### config.mk
export PLATFORM = asap7
export DESIGN_NAME = cic_3_interpolator_flat
export DESIGN_NICKNAME = d
export VERILOG_FILES = /design/src/rtl/cic_3_interpolator_pkg.sv /design/src/rtl/cic_3_interpolator_if.sv /design/src/rtl/cic_3_interpolator_stage.sv /design/src/rtl/cic_3_interpolator.sv /design/src/flat_wrapper.sv
export SDC_FILE = /design/constraint.sdc
export NUM_CORES = 1
export LEC_CHECK = 0
export BUFFER_PORTS_ARGS = -buffer_cell BUFx2_ASAP7_75t_R
export CORE_MARGIN = 1.5
export CORE_UTILIZATION = 35
export CORNER = WC
export DETAILED_ROUTE_END_ITERATION = 12
export REMOVE_ABC_BUFFERS = 1
export SKIP_LAST_GASP = 1
export SYNTH_ARGS = -nofsm -noshare
export SYNTH_HDL_FRONTEND = slang
export SYNTH_SLANG_ARGS = --single-unit
### constraint.sdc
# times in ps, capacitances in fF
create_clock -name clk -period 665 [get_ports clk]
set_input_delay 66.5 -clock clk [delete_from_list [all_inputs] [get_ports clk]]
set_output_delay 66.5 -clock clk [all_outputs]
set_load 1 [all_outputs]
### src/rtl/cic_3_interpolator_pkg.sv
// Shared definitions for the CIC filter family (interpolator and decimator).
package cic_pkg;

  // Role of a cic_stage instance: difference against the held sample, or accumulate.
  typedef enum logic {
    STAGE_COMB,
    STAGE_INTEG
  } stage_mode_e;

  // Datapath width for an N-stage interpolator: the DC gain is R**(N-1).
  // The decimator uses width + $clog2(R**N) instead.
  function automatic int cic_out_width(input int width, input int r, input int n);
    return width + $clog2(r ** (n - 1));
  endfunction

endpackage

### src/rtl/cic_3_interpolator_if.sv
// Sample-stream bundle for the CIC interpolator: rate enables, input sample, output.
interface cic_3_interpolator_if #(
  parameter int R     = 5,
  parameter int width = 2
);
  import cic_pkg::*;

  localparam int OW = cic_out_width(width, R, 3);

  logic                    en_in;
  logic                    en_out;
  logic signed [width-1:0] in;
  logic signed [OW-1:0]    out;

  modport master (output en_in, output en_out, output in, input out);
  modport slave  (input en_in, input en_out, input in, output out);

endinterface

### src/rtl/cic_3_interpolator_stage.sv
// One enable-gated CIC register: a comb (y = d_in - previous d_in) or an
// integrator (y = running sum of d_in). All arithmetic wraps at W bits.
module cic_stage
  import cic_pkg::*;
#(
  parameter int          W    = 7,
  parameter stage_mode_e MODE = STAGE_COMB
) (
  input  logic                clk,
  input  logic                reset,
  input  logic                en,
  input  logic signed [W-1:0] d_in,
  output logic signed [W-1:0] y
);

  logic signed [W-1:0] acc_q, acc_d;

  // Next value of the stage register: hold unless enabled.
  always_comb begin
    // NOTE: default first so every path assigns acc_d; otherwise a latch is inferred.
    acc_d = acc_q;
    if (en) begin
      acc_d = (MODE == STAGE_COMB) ? d_in : acc_q + d_in;
    end
  end

  // Stage register with synchronous clear.
  always_ff @(posedge clk) begin
    // NOTE: non-blocking assignment for flops so every register samples pre-edge values.
    if (reset) acc_q <= '0;
    else       acc_q <= acc_d;
  end

  // Comb output is combinational from the register; integrator output is the register.
  assign y = (MODE == STAGE_COMB) ? d_in - acc_q : acc_q;

endmodule

### src/rtl/cic_3_interpolator.sv
// Third-order CIC interpolator (M=1): three combs at the en_in rate, zero-stuffing
// by R via a one-shot pending flag, three integrators at the en_out rate.
module cic_3_interpolator
  import cic_pkg::*;
#(
  parameter int R     = 5,
  parameter int width = 2
) (
  input  logic                 clk,
  input  logic                 reset,
  cic_3_interpolator_if.slave  bus
);

  localparam int OW = cic_out_width(width, R, 3);

  logic signed [OW-1:0] x, c1, c2, c3;
  logic signed [OW-1:0] v, i1, i2, i3;
  logic signed [OW-1:0] u_q, u_d;
  logic                 pending_q, pending_d;

  // Sign-extend the low-rate sample into the full datapath width.
  assign x = OW'(bus.in);

  cic_stage #(.W(OW), .MODE(STAGE_COMB)) u_comb0 (
    .clk(clk), .reset(reset), .en(bus.en_in), .d_in(x),  .y(c1));
  cic_stage #(.W(OW), .MODE(STAGE_COMB)) u_comb1 (
    .clk(clk), .reset(reset), .en(bus.en_in), .d_in(c1), .y(c2));
  cic_stage #(.W(OW), .MODE(STAGE_COMB)) u_comb2 (
    .clk(clk), .reset(reset), .en(bus.en_in), .d_in(c2), .y(c3));

  // Upsample register and pending flag: en_in loads and arms (set beats clear),
  // the next en_out consumes the sample once, after which zeros are stuffed.
  always_comb begin
    u_d       = u_q;
    pending_d = pending_q;
    if (bus.en_out) pending_d = 1'b0;
    if (bus.en_in) begin
      u_d       = c3;
      pending_d = 1'b1;
    end
  end

  // Upsample register and pending flag storage.
  always_ff @(posedge clk) begin
    if (reset) begin
      u_q       <= '0;
      pending_q <= 1'b0;
    end else begin
      u_q       <= u_d;
      pending_q <= pending_d;
    end
  end

  // Zero-stuff mux: exactly one non-zero integrator input per en_in.
  assign v = pending_q ? u_q : '0;

  cic_stage #(.W(OW), .MODE(STAGE_INTEG)) u_integ0 (
    .clk(clk), .reset(reset), .en(bus.en_out), .d_in(v),  .y(i1));
  cic_stage #(.W(OW), .MODE(STAGE_INTEG)) u_integ1 (
    .clk(clk), .reset(reset), .en(bus.en_out), .d_in(i1), .y(i2));
  cic_stage #(.W(OW), .MODE(STAGE_INTEG)) u_integ2 (
    .clk(clk), .reset(reset), .en(bus.en_out), .d_in(i2), .y(i3));

  assign bus.out = i3;

endmodule

### src/flat_wrapper.sv
// flat-port wrapper written by rule: the top's interface ports become plain ports
module cic_3_interpolator_flat import cic_pkg::*;
#(
  parameter int R     = 5,
  parameter int width = 2
)
  (clk, reset, bus_en_in, bus_en_out, bus_in, bus_out);
  cic_3_interpolator_if #(.R(R), .width(width)) bus_i ();
  input  logic clk;
  input  logic reset;
  input wire logic [$bits(bus_i.en_in)-1:0] bus_en_in;
  input wire logic [$bits(bus_i.en_out)-1:0] bus_en_out;
  input wire logic [$bits(bus_i.in)-1:0] bus_in;
  output wire logic [$bits(bus_i.out)-1:0] bus_out;
  assign bus_i.en_in = bus_en_in;
  assign bus_i.en_out = bus_en_out;
  assign bus_i.in = bus_in;
  assign bus_out = bus_i.out;
  cic_3_interpolator #(.R(R), .width(width)) u_core (.clk(clk), .reset(reset), .bus(bus_i));
endmodule
### asap7_excerpts/config.mk
# Some lines of asap7/config.mk
# A value set with ?= is a default, which the design's own settings replace.
export DONT_USE_CELLS          = *x1p*_ASAP7* *xp*_ASAP7*
export DONT_USE_CELLS          += SDF* ICG*
export MIN_ROUTING_LAYER       ?= M2
export MIN_CLK_ROUTING_LAYER   ?= M4
export MAX_ROUTING_LAYER       ?= M7
### asap7_excerpts/tech.lef
# Some lines of asap7/lef/asap7_tech_1x_201209.lef
LAYER M2
  TYPE ROUTING ;
  DIRECTION HORIZONTAL ;
  WIDTH 0.018 ;
  PITCH 0.045 0.036 ;
END M2
LAYER M3
  TYPE ROUTING ;
  DIRECTION VERTICAL ;
  PITCH 0.036 ;
  WIDTH 0.018 ;
END M3
LAYER M4
  TYPE ROUTING ;
  DIRECTION HORIZONTAL ;
  PITCH 0.048 ;
  WIDTH 0.024 ;
END M4
LAYER M5
  TYPE ROUTING ;
  DIRECTION VERTICAL ;
  PITCH 0.048 ;
  WIDTH 0.024 ;
END M5
LAYER M6
  TYPE ROUTING ;
  DIRECTION HORIZONTAL ;
  PITCH 0.064 ;
  WIDTH 0.032 ;
END M6
LAYER M7
  TYPE ROUTING ;
  DIRECTION VERTICAL ;
  PITCH 0.064 ;
  WIDTH 0.032 ;
  TYPE ROUTING ;
  DIRECTION VERTICAL ;
END M7
# Some lines of asap7/lef/asap7sc7p5t_28_R_1x_220121a.lef
SITE asap7sc7p5t
  CLASS CORE ;
  SIZE 0.054 BY 0.270 ;
END asap7sc7p5t
### asap7_excerpts/setRC.tcl
# Some lines of asap7/setRC.tcl
# kohm/um and fF/um, for estimates until the routed wires are extracted.
set_layer_rc -layer M2 -resistance 4.62311E-02 -capacitance 1.84542E-01
set_layer_rc -layer M3 -resistance 3.63251E-02 -capacitance 1.53955E-01
set_layer_rc -layer M4 -resistance 2.03083E-02 -capacitance 1.89434E-01
set_layer_rc -layer M5 -resistance 1.93005E-02 -capacitance 1.71593E-01
set_layer_rc -layer M6 -resistance 1.18619E-02 -capacitance 1.76146E-01
set_layer_rc -layer M7 -resistance 1.25311E-02 -capacitance 1.47030E-01
set_wire_rc -signal -resistance 3.23151E-02 -capacitance 1.73323E-01
set_wire_rc -clock -resistance 5.13971E-02 -capacitance 1.44549E-01
### asap7_excerpts/cells.lib
/* An excerpt, not the whole library; the values are those that the flow read. Cells: for some kinds
   of gate, the type with the most instances after synthesis of the first run. It also covers part
   of the worst setup path after layout of the first run. Some of that path's arcs have their delay
   table, with only the index points near the path's slews and loads. Where several tables fit an
   arc's edges, the slowest sets its delay; tables that set no delay on this path are left out.
   Further tables are examples, with their first few index points only. All files have the units and
   conditions of the first. Everything else is left out. */
/* asap7/lib/NLDM/asap7sc7p5t_INVBUF_RVT_SS_nldm_220122.lib.gz */
library (asap7sc7p5t_INVBUF_RVT_SS_nldm_211120) {
  delay_model : table_lookup;
  capacitive_load_unit (1,ff);
  leakage_power_unit : "1pW";
  time_unit : "1ps";
  voltage_unit : "1V";
  nom_temperature : 100;
  nom_voltage : 0.63;
  operating_conditions (PVT_0P63V_100C) {
    process : 1;
    temperature : 100;
    voltage : 0.63;
  }
  lu_table_template (delay_template_7x7_x1) {
    variable_1 : input_net_transition;
    variable_2 : total_output_net_capacitance;
  }
  cell (BUFx2_ASAP7_75t_R) {
    area : 0.0729;
    leakage_power () {
      value : 1885.9;
    }
    pin (Y) {
      direction : output;
      function : "A";
      timing () {
        related_pin : "A";
        timing_sense : positive_unate;
        timing_type : combinational;
        cell_fall (delay_template_7x7_x1) {
          index_1 ("10, 20, 40");
          index_2 ("1.44, 2.88, 5.76");
          values ( \
            "29.3422, 33.9744, 41.8852", \
            "32.9584, 37.607, 45.5072", \
            "39.9892, 44.6455, 52.5143" \
          );
        }
      }
    }
    pin (A) {
      direction : input;
      capacitance : 0.5065;
    }
  }
  cell (INVx1_ASAP7_75t_R) {
    area : 0.04374;
    leakage_power () {
      value : 707.158;
    }
    pin (Y) {
      direction : output;
      function : "!A";
    }
    pin (A) {
      direction : input;
      capacitance : 0.578766;
    }
  }
}
/* asap7/lib/NLDM/asap7sc7p5t_OA_RVT_SS_nldm_211120.lib.gz */
library (asap7sc7p5t_OA_RVT_SS_nldm_211120) {
  lu_table_template (delay_template_7x7_x1) {
    variable_1 : input_net_transition;
    variable_2 : total_output_net_capacitance;
  }
  cell (OA22x2_ASAP7_75t_R) {
    area : 0.1458;
    pin (Y) {
      direction : output;
      function : "(A1 * B1) + (A1 * B2) + (A2 * B1) + (A2 * B2)";
      timing () {
        related_pin : "A1";
        timing_sense : positive_unate;
        timing_type : combinational;
        when : "(!A2 * B1 * !B2)";
        cell_rise (delay_template_7x7_x1) {
          index_1 ("80, 160, 320");
          index_2 ("1.44, 2.88");
          values ( \
            "54.1552, 60.0854", \
            "69.1658, 75.3211", \
            "89.867, 96.6188" \
          );
        }
      }
    }
    pin (A1) {
      direction : input;
      capacitance : 0.505509;
    }
    pin (A2) {
      direction : input;
      capacitance : 0.543659;
    }
    pin (B1) {
      direction : input;
      capacitance : 0.46075;
    }
    pin (B2) {
      direction : input;
      capacitance : 0.51334;
    }
  }
}
/* asap7/lib/NLDM/asap7sc7p5t_SEQ_RVT_SS_nldm_220123.lib */
library (asap7sc7p5t_SEQ_RVT_SS_nldm_220123) {
  lu_table_template (delay_template_7x7) {
    variable_1 : input_net_transition;
    variable_2 : total_output_net_capacitance;
  }
  power_lut_template (passive_power_template_7x1) {
    variable_1 : input_transition_time;
  }
  cell (DFFHQNx1_ASAP7_75t_R) {
    area : 0.2916;
    leakage_power () {
      value : 3148.24;
    }
    pin (QN) {
      direction : output;
      function : "IQN";
      timing () {
        related_pin : "CLK";
        timing_sense : non_unate;
        timing_type : rising_edge;
        cell_fall (delay_template_7x7) {
          index_1 ("20, 40, 80");
          index_2 ("1.44, 2.88");
          values ( \
            "82.6789, 95.7604", \
            "89.5065, 102.591", \
            "100.137, 113.216" \
          );
        }
      }
    }
    pin (CLK) {
      direction : input;
      capacitance : 0.446638;
      internal_power () {
        when : "(!D * !QN)";
        fall_power (passive_power_template_7x1) {
          index_1 ("5, 10, 20");
          values ( \
            "0.451302, 0.449199, 0.445102" \
          );
        }
      }
    }
    pin (D) {
      direction : input;
      capacitance : 0.524726;
    }
    ff (IQN,IQNN) {
      clocked_on : "CLK";
      next_state : "!D";
    }
  }
}
/* asap7/lib/NLDM/asap7sc7p5t_SIMPLE_RVT_SS_nldm_211120.lib.gz */
library (asap7sc7p5t_SIMPLE_RVT_SS_nldm_211120) {
  lu_table_template (delay_template_7x7_x1) {
    variable_1 : input_net_transition;
    variable_2 : total_output_net_capacitance;
  }
  cell (AND3x1_ASAP7_75t_R) {
    area : 0.08748;
    pin (Y) {
      direction : output;
      function : "(A * B * C)";
      timing () {
        related_pin : "B";
        timing_sense : positive_unate;
        timing_type : combinational;
        cell_rise (delay_template_7x7_x1) {
          index_1 ("10, 20, 40");
          index_2 ("0.72, 1.44");
          values ( \
            "34.9345, 40.8306", \
            "37.3614, 43.2361", \
            "42.0792, 47.922" \
          );
        }
      }
    }
    pin (A) {
      direction : input;
      capacitance : 0.548668;
    }
    pin (B) {
      direction : input;
      capacitance : 0.511133;
    }
    pin (C) {
      direction : input;
      capacitance : 0.510343;
    }
  }
  cell (FAx1_ASAP7_75t_R) {
    area : 0.20412;
    pin (CON) {
      direction : output;
      function : "(!A * !B) + (!A * !CI) + (!B * !CI)";
    }
    pin (SN) {
      direction : output;
      function : "(A * B * !CI) + (A * !B * CI) + (!A * B * CI) + (!A * !B * !CI)";
      timing () {
        related_pin : "CI";
        timing_sense : non_unate;
        timing_type : combinational;
        cell_fall (delay_template_7x7_x1) {
          index_1 ("10, 20, 40, 80");
          index_2 ("0.72, 1.44, 2.88");
          values ( \
            "57.432, 79.6795, 123.472", \
            "60.3118, 82.4697, 126.206", \
            "65.8908, 87.9102, 131.954", \
            "77.0041, 100.168, 144.873" \
          );
        }
      }
    }
    pin (A) {
      direction : input;
      capacitance : 1.68142;
    }
    pin (B) {
      direction : input;
      capacitance : 1.83977;
    }
    pin (CI) {
      direction : input;
      capacitance : 1.3961;
    }
  }
  cell (NAND2x1_ASAP7_75t_R) {
    area : 0.08748;
    leakage_power () {
      value : 1019.9;
    }
    pin (Y) {
      direction : output;
      function : "(!A) + (!B)";
    }
    pin (A) {
      direction : input;
      capacitance : 0.924899;
    }
    pin (B) {
      direction : input;
      capacitance : 0.924444;
    }
  }
  cell (NOR2x1_ASAP7_75t_R) {
    area : 0.08748;
    pin (Y) {
      direction : output;
      function : "(!A * !B)";
      timing () {
        related_pin : "B";
        timing_sense : negative_unate;
        timing_type : combinational;
        cell_rise (delay_template_7x7_x1) {
          index_1 ("40, 80");
          index_2 ("1.44, 2.88");
          values ( \
            "26.8619, 36.9603", \
            "33.7926, 47.462" \
          );
        }
      }
    }
    pin (A) {
      direction : input;
      capacitance : 0.940205;
    }
    pin (B) {
      direction : input;
      capacitance : 0.955654;
    }
  }
  cell (OR3x2_ASAP7_75t_R) {
    area : 0.10206;
    pin (Y) {
      direction : output;
      function : "(A) + (B) + (C)";
      timing () {
        related_pin : "A";
        timing_sense : positive_unate;
        timing_type : combinational;
        cell_rise (delay_template_7x7_x1) {
          index_1 ("10, 20");
          index_2 ("1.44, 2.88");
          values ( \
            "23.6691, 28.8038", \
            "27.4098, 32.49" \
          );
        }
      }
    }
    pin (A) {
      direction : input;
      capacitance : 0.54974;
    }
    pin (B) {
      direction : input;
      capacitance : 0.50876;
    }
    pin (C) {
      direction : input;
      capacitance : 0.538296;
    }
  }
}
# The excerpt's cells in the synthesized netlist of the first run
# cell_type n area_um2
set synth_cell_usage {}
lappend synth_cell_usage {DFFHQNx1 38 11.081}
lappend synth_cell_usage {BUFx2 37 2.697}
lappend synth_cell_usage {INVx1 32 1.400}
lappend synth_cell_usage {NAND2x1 28 2.449}
lappend synth_cell_usage {FAx1 19 3.878}
lappend synth_cell_usage {NOR2x1 10 0.875}
lappend synth_cell_usage {AND3x1 6 0.525}
lappend synth_cell_usage {OA22x2 1 0.146}
lappend synth_cell_usage {OR3x2 1 0.102}
lappend synth_cell_usage {{types not in the excerpt (19)} 79 9.142}
lappend synth_cell_usage {{all cells} 251 32.295}

# Worst setup path after layout of the first run, arc by arc
# Extracted parasitics: loads include the wires, and delays are computed at the effective capacitance, not at the whole load.
dict set report layout_launch {
  kind {flip-flop to flip-flop}
  launch_clk_at_ps 77.8
}
# cell_type pins edges wire_delay_in_ps in_slew_ps load_cap_fF cell_delay_ps
set layout_path_arcs {}
lappend layout_path_arcs {DFFHQNx1 {CLK -> QN} {rise -> fall} 0.0 51.5 1.61 94.0}
lappend layout_path_arcs {NOR2x1 {B -> Y} {fall -> rise} 0.1 42.0 1.60 28.3}
lappend layout_path_arcs {FAx1 {CI -> SN} {rise -> fall} 0.1 36.1 0.56 60.0}
lappend layout_path_arcs {BUFx2 {A -> Y} {fall -> fall} 0.0 37.1 2.44 42.1}
lappend layout_path_arcs {FAx1 {B -> CON} {fall -> rise} 0.2 20.3 1.58 46.8}
lappend layout_path_arcs {FAx1 {CI -> CON} {rise -> fall} 0.2 79.2 3.73 72.2}
lappend layout_path_arcs {FAx1 {CON -> SN} {fall -> rise} 0.0 94.8 2.93 67.3}
lappend layout_path_arcs {OA22x2 {A1 -> Y} {rise -> rise} 0.3 151.7 0.69 64.4}
lappend layout_path_arcs {AND4x2 {D -> Y} {rise -> rise} 0.1 18.8 2.63 61.1}
lappend layout_path_arcs {AND3x1 {B -> Y} {rise -> rise} 0.3 35.0 0.59 39.8}
lappend layout_path_arcs {OR3x2 {A -> Y} {rise -> rise} 0.0 18.3 0.59 23.8}
dict set report layout_path_end {
  arrival_ps 678.9
  t_required_ps 725.8
  path_slack_ps 46.9
}

==> impl_results.md, run 1 <==
* Status: finished, final reports clean
* Final Total Pwr at between 0.1 and 0.15 mW
* Die area at 159 um2
* Routed via count at 1777
* Hold Path Class: input pin to flip-flop
* Layout Utilization at 37.3%
* Die width at 12.6 um
* Num CTS Buffers at 5
* Hold WS at 21.6 ps
* Final Hold Vio Count at 0
* DRT iter0 DRCs at 53
* Largest net degree at the start of global routing at 28
* Most frequent cells in the layout: DFFHQNx1, INVx1, NAND2x1
* Cells after Synth at approximately 250
* GRT Total Usage at 3.31%
* Crit-path cells: NOR2x1, FAx1, BUFx2, FAx1, FAx1, OA22x2, AND4x2, AND3x1, OR3x2
* Worst setup SP type: flip-flop
* Most common cell after layout, fill and taps aside: DFFHQNx1
* Worst clock skew at 7.40 ps
* Root Buffer: BUFx2
* Crit path time final at 618 ps
* Hold bufs inserted after CTS at 1
* Clock Latency Late Sink at between 70 and 80 ps
* Max incr delay on CP at 140 ps
* Power per cell area at 3970 nW/um2
* FF+latch count, synth at 38
* Tcrit/Tclk final at 92.9%
* Max Slew Vio Count at 0
* Rows at 35
* Worst-path clk slew at 55 ps
* Max Fclk at about 1600 MHz
* Die H at about 13 um
* CTS tree: done
* Total of max-cap violations at 0
* Multi-input gate area at 16.9 um2
* Worst-margin pin slew at 238 ps
* CORE AREA at between 90 and 100 um2
* LEAKAGE at around 350 nW
* Worst EP arrival at 679 ps
* N_diodes at 0
* Post_cts resized at 0
* Ys Warns at 1
* Share of cells above drive strength 1 at 35.8%
* Post-Synthesis Cell Area at 32.3 um2
* Primary FF master, synth: DFFHQNx1
* Crit path required time at approximately 730 ps
* Nets at between 200 and 300
* Final setup margin at 46.9 ps
* I/O pin count at 13
* Router iterations before antenna repair at 2
* WS Path Type: flip-flop to flip-flop
* CP Capture Type: flip-flop
* Synth unique cells at 28
* Final Setup Violations at 0
* Pre-CTS setup slack at ~31 ps
* # port buffers at 12
* Starting density of the core at 35.8%
* Async SR Flop Fraction at 0%
* Antenna-violating nets left at 0
* Average size of a mapped cell at 0.129 um2
* Routability cong. at 0.493
* DRC Markers at 0
* GRT Residual Overflow at 0
* Routed WL at around 400 um
* DR vias/cell at 5.73
* Sequential area share after synthesis at 34.3%
* Vias in the first global route at 1705
* Worst vdd ir at 1.31 mV
* H-tree levels at 2
* Register area at 11.1 um2
* First-pass GRT wire length at 719 um
* RSZ-0062 raised after global routing: no
* Crit-path slowest cell: FAx1
* Synth-to-Final Area Change at 4.29%
* Clk sink count at 38
* TNS Setup at 0 ps
* Fill count at 427
* Max_slew headroom at between 20% and 30%
* CP Max Fanout at 5
* Setup repair bufs after CTS at 0
* CTS max path bufs at 2
* DR WL/cell at 1.30 um
* Post-DP HPWL at between 200 and 300 um
* Most numerous cell on the critical path: FAx1
-- where the power goes --
| part | total (mW) | leakage (nW) | internal [mW] | switching [mW] |
|---|---|---|---|---|
| Sequential | 0.0647 | 106 | 0.0601 | 0.00449 |
| Clock | 0.0316 | 11.8 | 0.0142 | 0.0174 |
| Combinational | 0.0374 | 233 | 0.0193 | 0.0179 |
| Total | 0.134 | 350 | 0.0936 | 0.0398 |
-- registers in the layout (all words and copies together), names as in the netlist --
| register | count |
|---|---|
| u_core.u_integ0.y | 7 |
| u_core.u_comb1.acc_q | 3 |
| u_core.u_comb2.acc_q | 4 |
| u_core.u_q | 7 |
| u_core.pending_q | 1 |
| u_core.u_integ2.y | 7 |
| u_core.u_comb0.acc_q | 2 |
| u_core.u_integ1.y | 7 |
-- area by class of cell --
type	instances	share of cell area, %
well taps	70	6.06
repair buffers	20	4.33
multi-input cells	141	50.1
flip-flops and latches	38	32.9
inverters	33	4.33
clock buffers	8	2.25
-- path summary, 6_finish.rpt --
path	start	endpoint	slack [ps]	depth (start not counted)
max reg2reg	u_core.u_comb0.acc_q[0]	u_core.u_q[3]	47	9
min reg2reg	u_core.u_q[4]	u_core.u_q[4]	96	2
min	reset	u_core.u_q[6]	22	3
max	u_core.u_comb0.acc_q[0]	u_core.u_q[3]	47	9
-- metal layers --
metal | GRT usage, % | up-vias | wire length, um
M3 | 6.31 | 51 | 200
M4 | 1.42 | 7 | 23
M1 | - | 713 | -
M5 | 0.682 | 0 | 4
M7 | 0 | - | 0
M6 | 0 | 0 | 0
M2 | 7.73 | 1006 | 175
-- synth_stat cells, drive strengths merged (2+ instances only) --
master	instances	area (um2)
BUF	39	2.87
DFFHQN	38	11.1
INV	33	1.46
NAND2	28	2.45
OA211	27	3.15
FA	19	3.88
NOR2	10	0.875
OR2	8	0.700
XNOR2	7	1.15
AND3	6	0.525
OR3	6	0.539
AND2	4	0.350
AOI21	4	0.467
OA21	4	0.408
XOR2	4	0.656
OAI21	3	0.350
OR4	3	0.306
AO32	2	0.233
MAJ	2	0.262
-- metrics by stage --
step,area (um2),cells
finish,33.7,310
global route,33.7,310
CTS,33.7,310
detailed placement,32.8,301
global placement,32.8,301
floorplan,29.4,212
-- cells by family after synthesis --
logic type,share of synthesized area (%)
XOR/XNOR,5.60
AO/OA/AOI/OAI,15.7
AND/OR/NAND/NOR,18.1
adder cells (fa/ha/maj),12.8
buffers and inverters,13.4
flip-flops,34.3
-- critical path, delay by kind of cell, from the launching register on --
kind                       cells  cell delay, ps
adders and majority gates      3             246
buffers and inverters          1              42
DFF                            1              94
AOI/OAI and AO/OA              1              64
and+or+nand+nor                4             153
Power figures use the tool's default switching activity.
==> run 2: changes to the inputs <==
==> constraint.sdc (replaced) <==
# times in ps, capacitances in fF
create_clock -name clk -period 610 [get_ports clk]
set_input_delay 61 -clock clk [delete_from_list [all_inputs] [get_ports clk]]
set_output_delay 61 -clock clk [all_outputs]
set_load 1 [all_outputs]
==> run 2 against run 1 <==
Effect of this change: sequential cell count stayed put; clock power grew 50%; sequential share of layout area shrank 0.93 points; highest routed layer unchanged; design area increased by 2.9%; largest cell class unchanged; final cell count increased by 2.6%; wire length grew 6.9%; sequential power grew 8.8%; global-route usage is 0.18 points higher; first-iteration DRC count increased by 100%; critical path depth grew 2; hold slack lost 5.6 ps.
==> impl_results.md, run 2 (same netlist as run 1, synthesis figures left out) <==
* Layout Utilization at 38.4%
* Placed Area at 33.2 um2
* Antenna-violating nets left at 0
* R2r worst-path depth at 11
* WL M2 at roughly 190 um
* Worst vdd ir at 1.38 mV
* Crit-path cells: OR3x1, FAx1, INVx1, FAx1, FAx1, FAx1, FAx1, OR3x1, AND3x1, XNOR2x2, AND2x2
* Routability cong. at 0.493
* Switching share of power at 28.2%
* Reg2reg setup slack at between 3 and 4 ps
* Worst-margin pin slew at 245 ps
* Final Setup Violations at 0
* Combinational power share at 26.8%
* Most frequent cells in the layout: DFFHQNx1, INVx1, BUFx2
* I/O pin count at 13
* Clock Latency Late Sink at 81 ps
* GRT Total Usage at 3.49%
* First-pass GRT wire length at about 750 um
* Most numerous cell on the critical path: FAx1
* Fill count at 447
* GRT Residual Overflow at 0
* Post_cts resized at 0
* LEAKAGE at 369 nW
* Tcrit/Tclk final at 99.4%
* Die width at 12.6 um
* Routed WL at 432 um
* Max Fclk at 1650 MHz
* Share of cells above drive strength 1 at a little under two fifths
* Status: finished, final reports clean
* Hold Path Class: input pin to flip-flop
* CTS tree: done
* Num CTS Buffers at 5
* DRC Markers at 0
* CORE AREA at approximately 90 um2
* Router iterations before antenna repair at 3
* Synth-to-Final Area Change at 7.31%
* Crit path time final at 606 ps
* DR WL/cell at 1.36 um
* Post-DP HPWL at 302 um
* Pre-CTS setup slack at 7.56 ps
* DRT iter0 DRCs at 107
* RSZ-0062 raised after global routing: yes
* Final Hold Vio Count at 0
* DR vias/cell at 5.77
* Largest net degree at the start of global routing at 30
* Cells on Worst Hold Path at 3
* Part of the power in registers at 43.8%
* Routed via count at 1835
* Crit-path slowest cell: DFFHQNx1
* Rows at 35
* N_diodes at 0
* P_sw at 0.0453 mW
* Max incr delay on CP at roughly 100 ps
* Crit path required time at ~670 ps
* Total of max-cap violations at 0
* Most common cell after layout, fill and taps aside: DFFHQNx1
* TNS Setup at 0 ps
* Final setup margin at 3.96 ps
* CP Max Fanout at 4
* Root Buffer: BUFx2
* Vias in the first global route at roughly 1800
* Die H at roughly 13 um
* Worst clock skew at around 8 ps
* Clk sink count at 38
* Max_slew headroom at between 20% and 30%
* CP Capture Type: flip-flop
* WS Path Type: flip-flop to flip-flop
* # port buffers at 12
* Clock share of power at 29.4%
* Starting density of the core at ~36%
* H-tree levels at 2
* Die area at 159 um2
* M3 routed WL at 214 um
* CTS max path bufs at 2
* Final Instance Area at 34.7 um2
* Final Total Pwr at 0.161 mW
* Nets at 272
* M4 Routed Length at 24 um
* Worst-path clk slew at 59 ps
* Worst EP arrival at 667 ps
* Max Slew Vio Count at 0
* Multi-input gate area at 16.9 um2
* Register area at roughly 11 um2
* Power per cell area at 4640 nW/um2
* Worst setup SP type: flip-flop
* Internal power at around 0.12 mW
==> run 2: per-layer routing <==
layer	track usage (%)	part of all wire, %	vias up
M1	-	-	728
M2	7.92	43	1039
M3	6.89	50	59
M4	1.38	5.6	9
M5	0.808	1.4	0
M6	0	0	0
M7	0	0	-
==> run 2: path summary, 6_finish.rpt <==
kind                     from                   end
max          u_core.pending_q  u_core.u_integ0.y[6]
min reg2reg     u_core.u_q[4]         u_core.u_q[4]
min                     reset         u_core.u_q[4]
max reg2reg  u_core.pending_q  u_core.u_integ0.y[6]
==> run 2: cell type report <==
class / instances / area share [%]
clock buffers: 8 / 3.24
multi-input cells: 141 / 48.7
inverters: 33 / 4.21
flip-flops and latches: 38 / 32.0
repair buffers: 28 / 5.97
well taps: 70 / 5.89
==> run 2: what timing repair did <==
action,in CTS,in global routing
pin swaps,1,2
hold buffers,1,0
endpoints found under the hold margin,2,0
setup buffers,1,2
endpoints found under the setup margin,1,3
==> run 2: stage by stage <==
step / cells / hold slack (ps)
global route: 318 / 12.9
detailed placement: 306 / 89.7
floorplan: 212 / 52.3
finish: 318 / 16.0
global placement: 306 / 88.8
CTS: 316 / 16.0
==> run 2: worst max-delay path, delay by kind of cell (launching register included) <==
kind | cells | cell delay (ps)
DFF | 1 | 104
adders and majority gates | 5 | 243
and+or+nand+nor | 4 | 167
buffers and inverters | 1 | 28
xor gates and xnor gates | 1 | 43
==> run 2: power groups by stage <==
stage          Combinational [mW]  Clock, mW  Sequential (mW)
6_report                   0.0431     0.0474           0.0704
5_1_grt                    0.0456     0.0499           0.0710
4_1_cts                    0.0423     0.0480           0.0705
3_5_place_dp               0.0418          0           0.0729
3_3_place_gp               0.0413          0           0.0728
2_1_floorplan              0.0344          0           0.0729
